**src/rtl/mul_unit_ctrl.sv**
```systemverilog
// mul_unit_ctrl
// Sequencer between execute-stage issue and a 33x33 two-stage pipelined
// multiplier. It forms the 33-bit signed/unsigned operands for the four
// RV32M multiply ops and drives the multiplier clock enable. A shadow
// pipeline of {valid, op, tag} moves in lock-step with the multiplier
// stages. The final stage selects the low or high product word and
// presents it to writeback, in issue order and with its tag.
//
// Build option MUL_SKID_EN: adds a one-entry output skid register. With
// it, mul_ce and req_ready depend only on registered state, so there is
// no combinational path from resp_ready back to the issue side. Without
// it, a stalled result freezes the pipeline in the same cycle.
module mul_unit_ctrl #(
    parameter int TAG_W = 5
) (
    input  logic             clk,
    input  logic             rst_n,
    input  logic             flush,
    input  logic             req_valid,
    output logic             req_ready,
    input  logic [1:0]       req_op,
    input  logic [31:0]      req_a,
    input  logic [31:0]      req_b,
    input  logic [TAG_W-1:0] req_tag,
    output logic             resp_valid,
    input  logic             resp_ready,
    output logic [31:0]      resp_data,
    output logic [TAG_W-1:0] resp_tag,
    output logic [32:0]      mul_a,
    output logic [32:0]      mul_b,
    output logic             mul_ce,
    input  logic [65:0]      mul_p
);

    // Number of shadow stages; this must match the multiplier pipeline depth.
    localparam int NSTG = 2;

    localparam logic [1:0] OP_MUL    = 2'b00;
    localparam logic [1:0] OP_MULH   = 2'b01;
    localparam logic [1:0] OP_MULHU  = 2'b11;

    logic             accept;
    logic             s2_valid;
    logic [1:0]       s2_op;
    logic [TAG_W-1:0] s2_tag;
    logic [31:0]      s2_data;

    // Only the low 64 product bits are ever architecturally visible.
    logic             mul_p_unused;
    assign mul_p_unused = ^mul_p[65:64];

    // Operand extension: the 33rd bit is the sign for signed operands, else 0
    always_comb begin
        mul_a = {1'b0, req_a};
        mul_b = {1'b0, req_b};
        if (req_op != OP_MULHU) begin
            mul_a[32] = req_a[31];
        end
        if ((req_op == OP_MUL) || (req_op == OP_MULH)) begin
            mul_b[32] = req_b[31];
        end
    end

    assign accept = req_valid & req_ready;

    // Shadow pipeline. Stage 0 loads the request side; later stages take
    // the previous stage. All stages advance only when the multiplier does.
    genvar gi;
    generate
        for (gi = 0; gi < NSTG; gi++) begin : g_stage
            logic             valid_reg;
            logic             valid_next;
            logic [1:0]       op_reg;
            logic [1:0]       op_next;
            logic [TAG_W-1:0] tag_reg;
            logic [TAG_W-1:0] tag_next;
            logic             in_valid;
            logic [1:0]       in_op;
            logic [TAG_W-1:0] in_tag;

            if (gi == 0) begin : g_head
                assign in_valid = accept;
                assign in_op    = req_op;
                assign in_tag   = req_tag;
            end else begin : g_tail
                assign in_valid = g_stage[gi-1].valid_reg;
                assign in_op    = g_stage[gi-1].op_reg;
                assign in_tag   = g_stage[gi-1].tag_reg;
            end

            // Stage next-state: shift with the multiplier; flush kills the slot
            always_comb begin
                valid_next = valid_reg;
                op_next    = op_reg;
                tag_next   = tag_reg;
                if (mul_ce) begin
                    valid_next = in_valid;
                    op_next    = in_op;
                    tag_next   = in_tag;
                end
                if (flush) begin
                    valid_next = 1'b0;
                end
            end

            // Stage registers; reset discards any in-flight op at once
            always_ff @(posedge clk or negedge rst_n) begin
                if (!rst_n) begin
                    valid_reg <= 1'b0;
                    op_reg    <= 2'b00;
                    tag_reg   <= '0;
                end else begin
                    valid_reg <= valid_next;
                    op_reg    <= op_next;
                    tag_reg   <= tag_next;
                end
            end
        end
    endgenerate

    assign s2_valid = g_stage[NSTG-1].valid_reg;
    assign s2_op    = g_stage[NSTG-1].op_reg;
    assign s2_tag   = g_stage[NSTG-1].tag_reg;

    // MUL returns the low word; MULH/MULHSU/MULHU return the high word.
    assign s2_data  = (s2_op == OP_MUL) ? mul_p[31:0] : mul_p[63:32];

`ifdef MUL_SKID_EN
    logic             k_valid_reg;
    logic             k_valid_next;
    logic [31:0]      k_data_reg;
    logic [31:0]      k_data_next;
    logic [TAG_W-1:0] k_tag_reg;
    logic [TAG_W-1:0] k_tag_next;

    // The pipeline runs whenever the skid entry is free. A result that is
    // refused at S2 parks in the skid entry while the pipe keeps moving
    // for one more edge.
    assign mul_ce    = ~k_valid_reg;
    assign req_ready = ~k_valid_reg & ~flush;

    // Skid next-state: drain on acceptance, capture a refused S2 result
    always_comb begin
        k_valid_next = k_valid_reg;
        k_data_next  = k_data_reg;
        k_tag_next   = k_tag_reg;
        if (k_valid_reg && resp_ready) begin
            k_valid_next = 1'b0;
        end
        if (mul_ce && s2_valid && !resp_ready) begin
            k_valid_next = 1'b1;
            k_data_next  = s2_data;
            k_tag_next   = s2_tag;
        end
        if (flush) begin
            k_valid_next = 1'b0;
        end
    end

    // Skid register
    always_ff @(posedge clk or negedge rst_n) begin
        if (!rst_n) begin
            k_valid_reg <= 1'b0;
            k_data_reg  <= '0;
            k_tag_reg   <= '0;
        end else begin
            k_valid_reg <= k_valid_next;
            k_data_reg  <= k_data_next;
            k_tag_reg   <= k_tag_next;
        end
    end

    // The skid entry is always older than S2, so it is presented first.
    assign resp_valid = k_valid_reg | s2_valid;
    assign resp_data  = k_valid_reg ? k_data_reg : s2_data;
    assign resp_tag   = k_valid_reg ? k_tag_reg  : s2_tag;
`else
    // The pipeline freezes only when a finished result is being refused.
    assign mul_ce     = ~s2_valid | resp_ready;
    assign req_ready  = mul_ce & ~flush;

    assign resp_valid = s2_valid;
    assign resp_data  = s2_data;
    assign resp_tag   = s2_tag;
`endif

endmodule

```
**config.mk**
```make
export PLATFORM = asap7
export DESIGN_NAME = mul_unit_ctrl
export DESIGN_NICKNAME = d
export VERILOG_FILES = /design/src/rtl/mul_unit_ctrl.sv
export SDC_FILE = /design/constraint.sdc
export NUM_CORES = 1
export LEC_CHECK = 0
export ABC_AREA = 1
export BUFFER_PORTS_ARGS = -buffer_cell BUFx3_ASAP7_75t_R
export CORE_MARGIN = 1
export CORE_UTILIZATION = 35
export CORNER = BC
export CTS_CLUSTER_DIAMETER = 10
export CTS_CLUSTER_SIZE = 28
export DETAILED_ROUTE_END_ITERATION = 8
export GPL_TIMING_DRIVEN = 0
export PLACE_DENSITY_LB_ADDON = 0.15
export SETUP_SLACK_MARGIN = 2.0
export SYNTH_ARGS = -nofsm -noshare
export SYNTH_HDL_FRONTEND = slang
export SYNTH_SLANG_ARGS = --single-unit
```
**constraint.sdc**
```tcl
# times in ps, capacitances in fF
create_clock -name clk -period 169 [get_ports clk]
set_clock_uncertainty 20 [all_clocks]
set_input_delay 16.9 -clock clk [delete_from_list [all_inputs] [get_ports clk]]
set_output_delay 16.9 -clock clk [all_outputs]
set_load 0.5 [all_outputs]
```
---- Word level (Yosys, flattened, before mapping) ----
Cells that the tools add are included.
Widths: inputs -> output; s select.
storage, ports and cells
  latch bits .............................. 0
  RAM bits ................................ 0
  output and inout port bits .............. 106
  ROM bits ................................ 0
  memories kept ........................... 0
  flip-flop bits (word level) ............. 16
operators by class
  bitwise operators ....................... 5
  shift operators ......................... 0
  reductions and logical operators ........ 4
  $add $sub $neg .......................... 0
  divide/modulo/power cells ............... 0
  multipliers ............................. 0
  equal/unequal tests ..................... 2
  mux-type cells .......................... 7
  $lt $le $gt $ge ......................... 0
operator list
  cell                number
  $mux 32             1
  $mux 1              6
  $logic_not 2->1     2
  $and 1x1->1         2
  $eq 2x1->1 const B  1
  $ne 2x2->1 const B  1
  $not 1->1           2
  $reduce_bool 2->1   1
  $logic_or 1x1->1    1
  $or 1x1->1          1

---- Logic depth before layout (Yosys ltp) ----
Gate-level depths: netlist of run 1.
  depth after elaboration ................. 6
  mapped depth ............................ 5

---- Worst setup path before layout of run 1 ----
Ideal clock, no wire load.
  kind .................................... register to register
  start point ............................. register g_stage[1].valid_reg (netlist: resp_valid)
  end point ............................... register g_stage[1].tag_reg[2] (netlist: resp_tag[2])
  path slack .............................. 15.7 ps
  path buffers ............................ 2
  setup time .............................. 15.3 ps
  clock period less this slack ............ 153.3 ps
  stages on the path, launching flop included .. 6
  arrival ................................. 118.0 ps
  cell sequence ........................... DFFASRHQNx1 BUFx12f NOR2x2 BUFx6f NAND2x1 OAI21x1
on the way
  longest elaborated chain between the ends .. 2
RTL lines
  element                   RTL line  RTL
  start: declaration        71        logic valid_reg;
  start signal: assignment  113       valid_reg <= valid_next;
  $not 1->1                 179       assign mul_ce = ~s2_valid | resp_ready;
  $or 1x1->1                179
  end signal: assignment    115       tag_reg <= tag_next;
  end: declaration          75        logic [TAG_W-1:0] tag_reg;
Every way passes these cells.
A chain may end at the register's enable or synchronous reset.

---- Final worst setup path of run 1 ----
  start point ............................. register g_stage[1].op_reg[0]
  end point ............................... output resp_data[3]
on the way
  longest elaborated chain between the ends .. 2
RTL lines
  element                   RTL line  RTL
  start: declaration        73        logic [1:0] op_reg;
  start signal: assignment  114       op_reg <= op_next;
  $logic_not 2->1           126       assign s2_data = (s2_op == OP_MUL) ? mul_p[31:0] : mul_p[63:32];
  $mux 32                   126
  end: declaration          27        output logic [31:0] resp_data,
Every way passes these cells.

==> results of run 1 <==
[power by group]
| group | internal (mW) | switching (mW) |
|---|---|---|
| Combinational | 0.233 | 0.147 |
| Sequential | 0.127 | 0.0101 |
| Clock | 0.0242 | 0.0427 |
[cells by family (layout without fill, tap and decap cells)]
logic type,Yosys count,after routing,synth area share [%]
other cells,1,16,0.179
flops,16,16,24.9
simple gates,44,45,16.2
compound gates,57,57,27.1
buf+inv,119,347,31.7
[cells in the mapped netlist]
cell type and count:
BUFx12f_ASAP7_75t_R 1, BUFx2_ASAP7_75t_R 67, BUFx3_ASAP7_75t_R 3, BUFx6f_ASAP7_75t_R 2, OA21x2_ASAP7_75t_R 1, INVx1_ASAP7_75t_R 45, NAND2x2_ASAP7_75t_R 1, AO21x1_ASAP7_75t_R 1
NAND2x1_ASAP7_75t_R 40, TIEHIx1_ASAP7_75t_R 1, AND2x2_ASAP7_75t_R 1, INVx2_ASAP7_75t_R 1, OAI21x1_ASAP7_75t_R 55, NOR2x1_ASAP7_75t_R 1, DFFASRHQNx1_ASAP7_75t_R 16, NOR2x2_ASAP7_75t_R 1
[layout make-up]
cell class	count	area [sq um]	share of cell area, %
Multi-Input combinational cell	102	10.8	23.0
Tie cell	16	0.700	1.49
Sequential cell	16	6.07	12.9
Inverter	46	2.08	4.44
Buffer	73	6.04	12.9
Clock buffer	3	0.219	0.466
Timing Repair Buffer	225	19.3	41.1
Tap cell	60	1.75	3.73
[worst max-delay path, cell delays in order, from the launching register on]
cell and delay (ps):
DFFASRHQNx1_ASAP7_75t_R 55, NAND2x2_ASAP7_75t_R 22, BUFx6f_ASAP7_75t_R 21, NAND2x1_ASAP7_75t_R 10, OAI21x1_ASAP7_75t_R 7, BUFx3_ASAP7_75t_R 14
[per-layer routing]
metal / up-vias / part of all wire [%] / GRT usage (%)
M1: 1121 / - / -
M4: 141 / 14 / 4.80
M7: - / 0 / 0
M2: 1288 / 32 / 20.2
M6: 0 / 0 / 0
M5: 0 / 13 / 6.96
M3: 276 / 41 / 17.4
[timing repair]
action,CTS,global route
pin swaps,5,2
gates cloned,1,0
gates resized for setup,18,4
setup endpoints to repair,34,37
endpoints found under the hold margin,25,0
hold buffers,33,0
setup buffers,9,1
[per-stage QoR]
stage | setup WS [ps] | utilization [%] | setup TNS, ps | cell area [sq um]
final | -30.5 | 69.7 | -899 | 46.9
after global routing | -38.4 | 69.7 | -1145 | 46.9
after CTS | -31.2 | 69.4 | -926 | 46.8
after detailed placement | -2.47 | 63.4 | -27.8 | 42.7
after global placement | -0.778 | 63.4 | -1.31 | 42.7
after floorplan | 15.7 | - | 0 | 25.1
[worst min path at each step]
stage           from                   end  slack, ps  depth (start not counted)
6_report       rst_n           resp_tag[2]        0.9                          4
3_5_place_dp   rst_n           resp_tag[2]        0.9                          1
4_1_cts        rst_n           resp_tag[2]          2                          4
3_3_place_gp   rst_n           resp_tag[2]          1                          1
5_1_grt        rst_n           resp_tag[2]          1                          4
2_1_floorplan  rst_n  g_stage[0].op_reg[0]        -20                          0
==> impl_metrics.csv, run 1 <==
group,metric,value,unit
run_status,status,"finished with violations",
run_status,violated_checks,"setup timing",
cts,clk_latency,32,ps
sta,report.final.slew_viol_count,0,
global_routing,maximum_number_of_pins_on_one_net_before_global_route_repair,17,
logic_synthesis,synthesis.area,24.4,sq um
sta,fin_worst_hold_slack,0.876,ps
cts,cts.reportedPaths.clkPinSlew,20,ps
critical_path,critical_path.endpoint,"resp_data[3]",
placement,port_buffers,182,
route,initialDrtViolationCount,64,
critical_path,worstSetupEndpointType,"primary output",
layout,final_cell_count_no_fill,541,
sta,slew-limit-headroom,83.5,%
floorplan,initial_core_util,36.2,%
sta,timing_hold_violations_final,0,
floorplan,ioPinCount,248,
global_routing,grt_first_pass_wirelength,1390,um
cts,htree_num_levels,1,
route,routedWlPerCell,1.64,um
floorplan,fp.coreArea,67.4,sq um
layout,synthToLayoutAreaGrowth,92.4,%
logic_synthesis,yosysUniqueCellTypes,16,
placement,routabilityCongestion,0.546,
global_routing,gr-usage-all-layers,9.95,%
logic_synthesis,avgSynthCellArea,0.103,sq um
logic_synthesis,yosysSeqAreaShare,24.9,%
route,drc,0,
route,m2Wirelength,282,um
route,ant_nets,0,
critical_path,timing.reg2reg.worst_path_depth,6,
logic_synthesis,synth.top_cell.area_share,26.3,%
sta,postLayoutSetupSlackWorst,-30.5,ps
global_routing,first_global_vias,2926,
cts,numCtsBuffers,3,
critical_path,setup.worst_path.class,"reg2out",
logic_synthesis,yosysWarnings,1,
sta,tightest_slew,52.9,ps
route,totalWireLength,887,um
layout,antenna-diode-count,0,
pwr,fin_total_pwr,584,uW
layout,nets,625,
layout,layout.filler_cells,393,
floorplan,floorplan.die_area,107,sq um
floorplan,num_rows,30,
run,max-cap-violations,0,
logic_synthesis,synth.largest_area_cell,"OAI21x1_ASAP7_75t_R",
route,m4WireLength,127,um
global_routing,grt_remaining_overflow,0,
route,vias,2826,
logic_synthesis,ys_top_cells_by_area,"OAI21x1_ASAP7_75t_R (26%), DFFASRHQNx1_ASAP7_75t_R (25%), BUFx2_ASAP7_75t_R (20%)",
placement,place_hpwl,776,um
layout,most-common-layout-cells,"BUFx3_ASAP7_75t_R (192), BUFx2_ASAP7_75t_R (100), OAI21x1_ASAP7_75t_R (55), INVx1_ASAP7_75t_R (44), NAND2x1_ASAP7_75t_R (39)",
critical_path,cp.arrival,163,ps
critical_path,start_kind,"register",
sta,timing.final.crit_share,118,%
layout,layout.cells.most_common,"BUFx3_ASAP7_75t_R",
sta,setup_viol,32,
route,dr_wl_m3,362,um
pwr,power_per_cell_area,12400,nW/um^2
cts,cts_tree,"done",
cts,clock-sinks,16,
placement,dp.cells,494,
pwr,ir_worst_vdd,2.78,mV
cts,cts_root_buffer,"BUFx2_ASAP7_75t_R",
logic_synthesis,ys_seq_elements,16,
critical_path,crit_required,132,ps
cts,cts_buffer_depth,2,
floorplan,die_height,10.4,um
sta,final_period_minus_worst_setup_slack,199,ps
route,vias_per_instance,5.22,
layout,drive_gt1_share,64.2,%
hold_path,hp-class,"in2async",
critical_path,timing.rr.end,"resp_tag[2]",
route,firstDrtPassIters,2,
pwr,static-leakage-power,27.9,nW
critical_path,worst_setup_path_startpoint,"g_stage[1].op_reg[0]",
floorplan,die_width,10.4,um
critical_path,critical_path_peak_fanout,10,
critical_path,rrSetupSlack,5,ps
sta,max_freq,5010,MHz
logic_synthesis,syn_inst,237,
critical_path,r2r-start,"resp_valid",
sta,unrepaired_setup_endpoints_after_global_routing,"yes",
No activity file was read; power rests on OpenSTA's default activity.
==> run 2, diff against run 1 <==
--- a/config.mk
+++ b/config.mk
@@ -5,10 +5,9 @@
 export SDC_FILE = /design/constraint.sdc
 export NUM_CORES = 1
 export LEC_CHECK = 0
-export ABC_AREA = 1
 export BUFFER_PORTS_ARGS = -buffer_cell BUFx3_ASAP7_75t_R
 export CORE_MARGIN = 1
-export CORE_UTILIZATION = 35
+export CORE_UTILIZATION = 34
 export CORNER = BC
 export CTS_CLUSTER_DIAMETER = 10
 export CTS_CLUSTER_SIZE = 28
==> run 2 against run 1 <==
Area after synthesis decreased by 3.8%. Clock power about the same. Via count increased by 2.3%. The flow still finishes with violations (setup timing). Sequential cell count unchanged. Global-route usage increased by 0.43 points.
==> impl_metrics.csv, run 2 <==
group,metric,value,unit
cts,clk_latency,31,ps
logic_synthesis,syn_inst,212,
layout,most-common-layout-cells,"BUFx3_ASAP7_75t_R (191), BUFx2_ASAP7_75t_R (100), AND3x1_ASAP7_75t_R (32), AO21x2_ASAP7_75t_R (30)",
logic_synthesis,synth_most_common_cell,"BUFx2_ASAP7_75t_R",
logic_synthesis,yosysUniqueCellTypes,18,
route,totalWireLength,947,um
hold_path,hp-class,"in2async",
logic_synthesis,avgSynthCellArea,0.111,sq um
sta,timing.final.crit_share,115,%
critical_path,critical_path.cell_chain,"BUFx6f, NAND2x2, BUFx6f, AO21x2, BUFx3",
sta,setup_viol,33,
critical_path,setup.worst_path.class,"reg2out",
route,firstDrtPassIters,5,
layout,drive_gt1_share,78.6,%
placement,place_hpwl,787,um
sta,fin_worst_hold_slack,2.43,ps
critical_path,cp.arrival,157,ps
cts,numCtsBuffers,3,
cts,cts_buffer_depth,2,
pwr,ir_worst_vdd,3.52,mV
layout,layout.filler_cells,386,
floorplan,num_rows,30,
logic_synthesis,ys_seq_elements,16,
critical_path,path_common_cell,"BUFx6f_ASAP7_75t_R",
logic_synthesis,yosysWarnings,1,
logic_synthesis,ys_top_cells_by_area,"DFFASRHQNx1_ASAP7_75t_R (26%), BUFx2_ASAP7_75t_R (20%), AO21x2_ASAP7_75t_R (13%)",
run_status,violated_checks,"setup timing",
critical_path,crit_slowest_cell,"DFFASRHQNx1_ASAP7_75t_R",
placement,routabilityCongestion,0.560,
sta,report.final.slew_viol_count,0,
floorplan,ioPinCount,248,
critical_path,critical_path.n_buffers_inverters,3,
cts,cts_tree,"done",
route,initialDrtViolationCount,44,
logic_synthesis,synth.top_cell.area_share,25.8,%
layout,synthToLayoutAreaGrowth,95.7,%
sta,postLayoutSetupSlackWorst,-24.5,ps
sta,max_freq,5170,MHz
sta,final_period_minus_worst_setup_slack,194,ps
floorplan,initial_core_util,35.1,%
global_routing,grt_remaining_overflow,0,
placement,dp_slack,10.5,ps
sta,tightest_slew,51.4,ps
global_routing,maximum_number_of_pins_on_one_net_before_global_route_repair,17,
sta,unrepaired_setup_endpoints_after_global_routing,"yes",
critical_path,timing.critical_path.max_delay_family,"buffers and inverters",
logic_synthesis,ys_dominant_reg_cell,"DFFASRHQNx1_ASAP7_75t_R",
sta,timing_hold_violations_final,0,
route,drc,0,
sta,slew-limit-headroom,83.9,%
pwr,static-leakage-power,28.9,nW
cts,cts.reportedPaths.clkPinSlew,20,ps
cts,cts_root_buffer,"BUFx2_ASAP7_75t_R",
critical_path,worstSetupEndpointType,"primary output",
logic_synthesis,yosysSeqAreaShare,25.8,%
sta,setup_tns,-748,ps
logic_synthesis,synthesis.area,23.5,sq um
critical_path,crit_required,132,ps
cts,clock-sinks,16,
critical_path,start_kind,"register",
run,max-cap-violations,0,
route,vias_per_instance,5.59,
global_routing,grt_first_pass_wirelength,1430,um
logic_synthesis,yosys-top-cells-count,"BUFx2_ASAP7_75t_R (64), AND3x1_ASAP7_75t_R (32), AO21x2_ASAP7_75t_R (30)",
layout,nets,601,
floorplan,fp.coreArea,66.9,sq um
floorplan,floorplan.die_area,106,sq um
logic_synthesis,async_reset_ff_share,100,%
floorplan,die_height,10.3,um
logic_synthesis,synth.largest_area_cell,"DFFASRHQNx1_ASAP7_75t_R",
floorplan,die_width,10.3,um
critical_path,worst_path_largest_cell_delay,45,ps
run_status,status,"finished with violations",
route,vias,2891,
placement,port_buffers,182,
route,routedWlPerCell,1.83,um
layout,layout.cells.most_common,"BUFx3_ASAP7_75t_R",
critical_path,critical_path_peak_fanout,10,
pwr,power_per_cell_area,12800,nW/um^2
layout,antenna-diode-count,0,
cts,htree_num_levels,1,
global_routing,gr-usage-all-layers,10.4,%
route,ant_nets,0,
global_routing,first_global_vias,2769,
[run 2: cell count changes after synthesis, moves of 4 or more]
cell	delta
INVx1_ASAP7_75t_R	-32
AO21x2_ASAP7_75t_R	+30
AND3x1_ASAP7_75t_R	+32
AO21x1_ASAP7_75t_R	+6
NAND2x1_ASAP7_75t_R	-40
OAI21x1_ASAP7_75t_R	-47
BUFx4f_ASAP7_75t_R	+6
BUFx6f_ASAP7_75t_R	+8
AOI21x1_ASAP7_75t_R	+4
OA21x2_ASAP7_75t_R	+12
[run 2: area by class of cell]
class                           instances  area [sq um]  share of cell area, %
Inverter                               14         0.656                   1.43
Multi-Input combinational cell        101          9.99                   21.7
Tap cell                               60          1.75                   3.81
Buffer                                 80          7.06                   15.4
Tie cell                               16         0.700                   1.52
Clock buffer                            3         0.219                  0.476
Sequential cell                        16          6.07                   13.2
Timing Repair Buffer                  227          19.5                   42.5
[run 2: through the flow]
step                utilization (%)  area [sq um]  std cells  total power [mW]
floorplan                         -          24.1        227             0.310
CTS                            67.3          45.0        509             0.581
global route                   68.7          46.0        517             0.608
global placement               62.5          41.8        469             0.490
finish                         68.7          46.0        517             0.588
detailed placement             62.5          41.8        469             0.491
[run 2: worst min-delay path, delay by kind of cell]
| kind | cells | cell delay, ps |
|---|---|---|
| buffers and inverters | 4 | 61 |
[run 2: final timing paths]
check,start,end,slack [ps],cells past startpoint
min,rst_n,resp_tag[1],2,4
min in group clk,flush,resp_valid,7,5
max in group asynchronous,rst_n,g_stage[1].op_reg[1],114,4
min reg2reg,g_stage[0].tag_reg[1],resp_tag[1],27,2
max reg2reg,resp_valid,g_stage[0].valid_reg,3,6
max,g_stage[1].op_reg[0],resp_data[21],-25,5
[run 2: metal layers]
metal | global-route usage, % | routed length [um] | up-vias | share of wire (%)
M1 | - | - | 1112 | -
M2 | 20.7 | 304 | 1335 | 32
M3 | 18.8 | 397 | 308 | 42
M4 | 5.46 | 143 | 132 | 15
M5 | 6.35 | 101 | 2 | 11
M6 | 0 | 0 | 2 | 0
M7 | 0 | 0 | - | 0
[run 2: cells by family (layout without fill, tap and decap cells)]
family                 count (synthesis)  in the layout  synth area share, %
other                                  1             16                0.186
AO/OA/AOI/OAI                         62             62                 27.3
AND/OR/NAND/NOR                       39             39                 15.0
flip-flops                            16             16                 25.8
buffers and inverters                 94            324                 31.7
[run 2: report_power, final]
group          switching (mW)  total, mW  internal [mW]
Combinational           0.123      0.388          0.265
Clock                  0.0427     0.0670         0.0243
Sequential            0.00687      0.133          0.126
[run 2: repair_timing]
item / in CTS / in global routing
setup buffers: 4 / 8
endpoints found under the hold margin: 30 / 0
hold buffers: 33 / 0
pin swaps: 2 / 3
resized for setup: 5 / 6
endpoints found under the setup margin: 35 / 37
==> run 3, diff against run 2 <==
--- a/config.mk
+++ b/config.mk
@@ -5,14 +5,14 @@
 export SDC_FILE = /design/constraint.sdc
 export NUM_CORES = 1
 export LEC_CHECK = 0
+export ABC_AREA = 1
 export BUFFER_PORTS_ARGS = -buffer_cell BUFx3_ASAP7_75t_R
 export CORE_MARGIN = 1
-export CORE_UTILIZATION = 34
+export CORE_UTILIZATION = 35
 export CORNER = BC
 export CTS_CLUSTER_DIAMETER = 10
 export CTS_CLUSTER_SIZE = 28
 export DETAILED_ROUTE_END_ITERATION = 8
-export GPL_TIMING_DRIVEN = 0
 export PLACE_DENSITY_LB_ADDON = 0.15
 export SETUP_SLACK_MARGIN = 2.0
 export SYNTH_ARGS = -nofsm -noshare
==> run 3 against run 2 <==
The run still ends with setup timing unresolved. Sequential power is essentially flat. Clock-buffer cell count is the same. Total power shrank 12%.
==> impl_metrics.csv, run 3 (synthesized netlist as in run 1, its figures left out) <==
group,metric,value,unit
run_status,status,"finished with violations",
run_status,violated_checks,"setup timing",
critical_path,worst_setup_path_startpoint,"g_stage[1].op_reg[1]",
pwr,static-leakage-power,22.0,nW
critical_path,worstSetupEndpointType,"primary output",
critical_path,rrSetupSlack,11,ps
placement,place_hpwl,503,um
critical_path,r2r-start,"resp_valid",
route,initialDrtViolationCount,22,
route,routedWlPerCell,1.60,um
floorplan,die_width,10.4,um
placement,dpl_cell_area,32.5,sq um
sta,timing.final.crit_share,120,%
sta,tightest_slew,52.3,ps
cts,cts_buffer_depth,2,
sta,setup_viol,33,
floorplan,ioPinCount,248,
route,totalWireLength,664,um
placement,dp.cells,366,
route,ant_nets,0,
layout,drive_gt1_share,54.5,%
pwr,fin_total_pwr,521,uW
placement,routabilityCongestion,0.528,
run,max-cap-violations,0,
sta,unrepaired_setup_endpoints_after_global_routing,"yes",
layout,layout.filler_cells,364,
floorplan,floorplan.die_area,107,sq um
critical_path,timing.reg2reg.worst_path_depth,6,
global_routing,maximum_number_of_pins_on_one_net_before_global_route_repair,19,
critical_path,timing.rr.end,"g_stage[0].op_reg[1]",
layout,layout.cells.most_common,"BUFx3_ASAP7_75t_R",
floorplan,die_height,10.4,um
cts,numCtsBuffers,3,
cts,clk_latency,32,ps
route,vias,2260,
layout,most-common-layout-cells,"BUFx3_ASAP7_75t_R (134), OAI21x1_ASAP7_75t_R (55), INVx1_ASAP7_75t_R (44), BUFx2_ASAP7_75t_R (34), NAND2x1_ASAP7_75t_R (29)",
critical_path,critical_path_peak_fanout,6,
floorplan,num_rows,30,
layout,ff_latch_area,6.07,sq um
layout,synthToLayoutAreaGrowth,53.7,%
sta,timing_hold_violations_final,0,
critical_path,cp.arrival,166,ps
critical_path,start_kind,"register",
pwr,power_per_cell_area,13900,nW/um^2
pwr,ir_worst_vdd,2.90,mV
cts,cts_root_buffer,"BUFx2_ASAP7_75t_R",
hold_path,hp-class,"in2async",
sta,report.final.slew_viol_count,0,
placement,port_buffers,121,
critical_path,crit_required,132,ps
sta,max_freq,4930,MHz
layout,multi_input_comb_area,11.2,sq um
global_routing,grt_remaining_overflow,0,
global_routing,grt_first_pass_wirelength,1030,um
layout,antenna-diode-count,0,
floorplan,initial_core_util,36.2,%
sta,postLayoutSetupSlackWorst,-33.8,ps
global_routing,first_global_vias,2205,
route,drc,0,
cts,cts.reportedPaths.clkPinSlew,20,ps
route,vias_per_instance,5.43,
cts,htree_num_levels,1,
global_routing,gr-usage-all-layers,7.27,%
cts,clock-sinks,16,
layout,finalInstanceArea,37.5,sq um
layout,nets,500,
sta,final_period_minus_worst_setup_slack,203,ps
sta,setup_tns,-935,ps
critical_path,critical_path.endpoint,"resp_data[16]",
critical_path,setup.worst_path.class,"reg2out",
cts,cts_tree,"done",
layout,final_cell_count_no_fill,416,
sta,slew-limit-headroom,83.7,%
route,firstDrtPassIters,4,
floorplan,fp.coreArea,67.4,sq um
run 3: cell count changes in the layout (fill, tap and decap cells not counted), moves of 6 or more:
| cell | previous run | this run |
|---|---|---|
| BUFx2_ASAP7_75t_R | 100 | 34 |
| AO21x2_ASAP7_75t_R | 30 | 0 |
| AO21x1_ASAP7_75t_R | 7 | 1 |
| BUFx3_ASAP7_75t_R | 191 | 134 |
| NAND2x2_ASAP7_75t_R | 1 | 12 |
| NAND2x1_ASAP7_75t_R | 0 | 29 |
| OAI21x1_ASAP7_75t_R | 8 | 55 |
| INVx1_ASAP7_75t_R | 12 | 44 |
| OA21x2_ASAP7_75t_R | 13 | 1 |
| BUFx6f_ASAP7_75t_R | 15 | 6 |
| AND3x1_ASAP7_75t_R | 32 | 0 |
run 3: per-stage QoR:
step | utilization (%) | worst slack, ps | hold WS [ps]
final | 55.7 | -33.8 | 1.62
after global routing | 55.7 | -41.7 | 2.17
after CTS | 54.2 | -33.0 | 1.57
after detailed placement | 48.2 | 2.89 | 0.865
after global placement | 48.2 | 5.01 | 0.936
after floorplan | - | 15.7 | -20.0
run 3: per-layer routing:
layer / up-vias / wire length (um) / global-route usage [%]
M7: - / 0 / 0
M6: 0 / 22 / 2.75
M5: 46 / 75 / 4.72
M4: 138 / 64 / 1.86
M3: 160 / 274 / 12.3
M2: 1046 / 228 / 15.5
M1: 870 / - / -
run 3: layout make-up:
cell class                 instances  share of cell area (%)
clock buffer                       3                   0.583
sequential                        16                    16.2
timing repair buffer             174                    41.3
tap                               60                    4.66
multi-input combinational        101                    29.9
tie                               16                    1.87
inverter                          46                    5.52
run 3: what timing repair did:
action                     CTS  global route
resized for setup           13            10
pin swaps                    0             3
setup endpoints to repair   34            35
hold buffers                31             0
hold endpoints to repair    25             0
setup buffers                9             4
gates cloned                 3             0
run 3: critical path, stage by stage (launching register included):
cell and delay, ps:
DFFASRHQNx1_ASAP7_75t_R 51, NAND2x2_ASAP7_75t_R 16, BUFx6f_ASAP7_75t_R 18, BUFx12f_ASAP7_75t_R 15, NAND2x2_ASAP7_75t_R 10, OAI21x1_ASAP7_75t_R 8
BUFx3_ASAP7_75t_R 13
run 3: how the worst min path moves through the flow:
| stage | cells past startpoint | slack [ps] | end | start |
|---|---|---|---|---|
| CTS | 5 | 2 | g_stage[0].op_reg[0] | resp_ready |
| finish | 4 | 2 | resp_tag[2] | rst_n |
| global placement | 1 | 0.9 | resp_tag[2] | rst_n |
| floorplan | 0 | -20 | g_stage[0].op_reg[0] | rst_n |
| global route | 4 | 2 | resp_tag[1] | rst_n |
| detailed placement | 1 | 0.9 | resp_tag[2] | rst_n |
run 3: where the power goes:
| group | internal (mW) | switching (mW) | leakage (nW) | total [mW] |
|---|---|---|---|---|
| logic | 0.181 | 0.136 | 20.0 | 0.317 |
| clock network | 0.0243 | 0.0432 | 0.130 | 0.0674 |
| registers | 0.127 | 0.00971 | 1.87 | 0.136 |
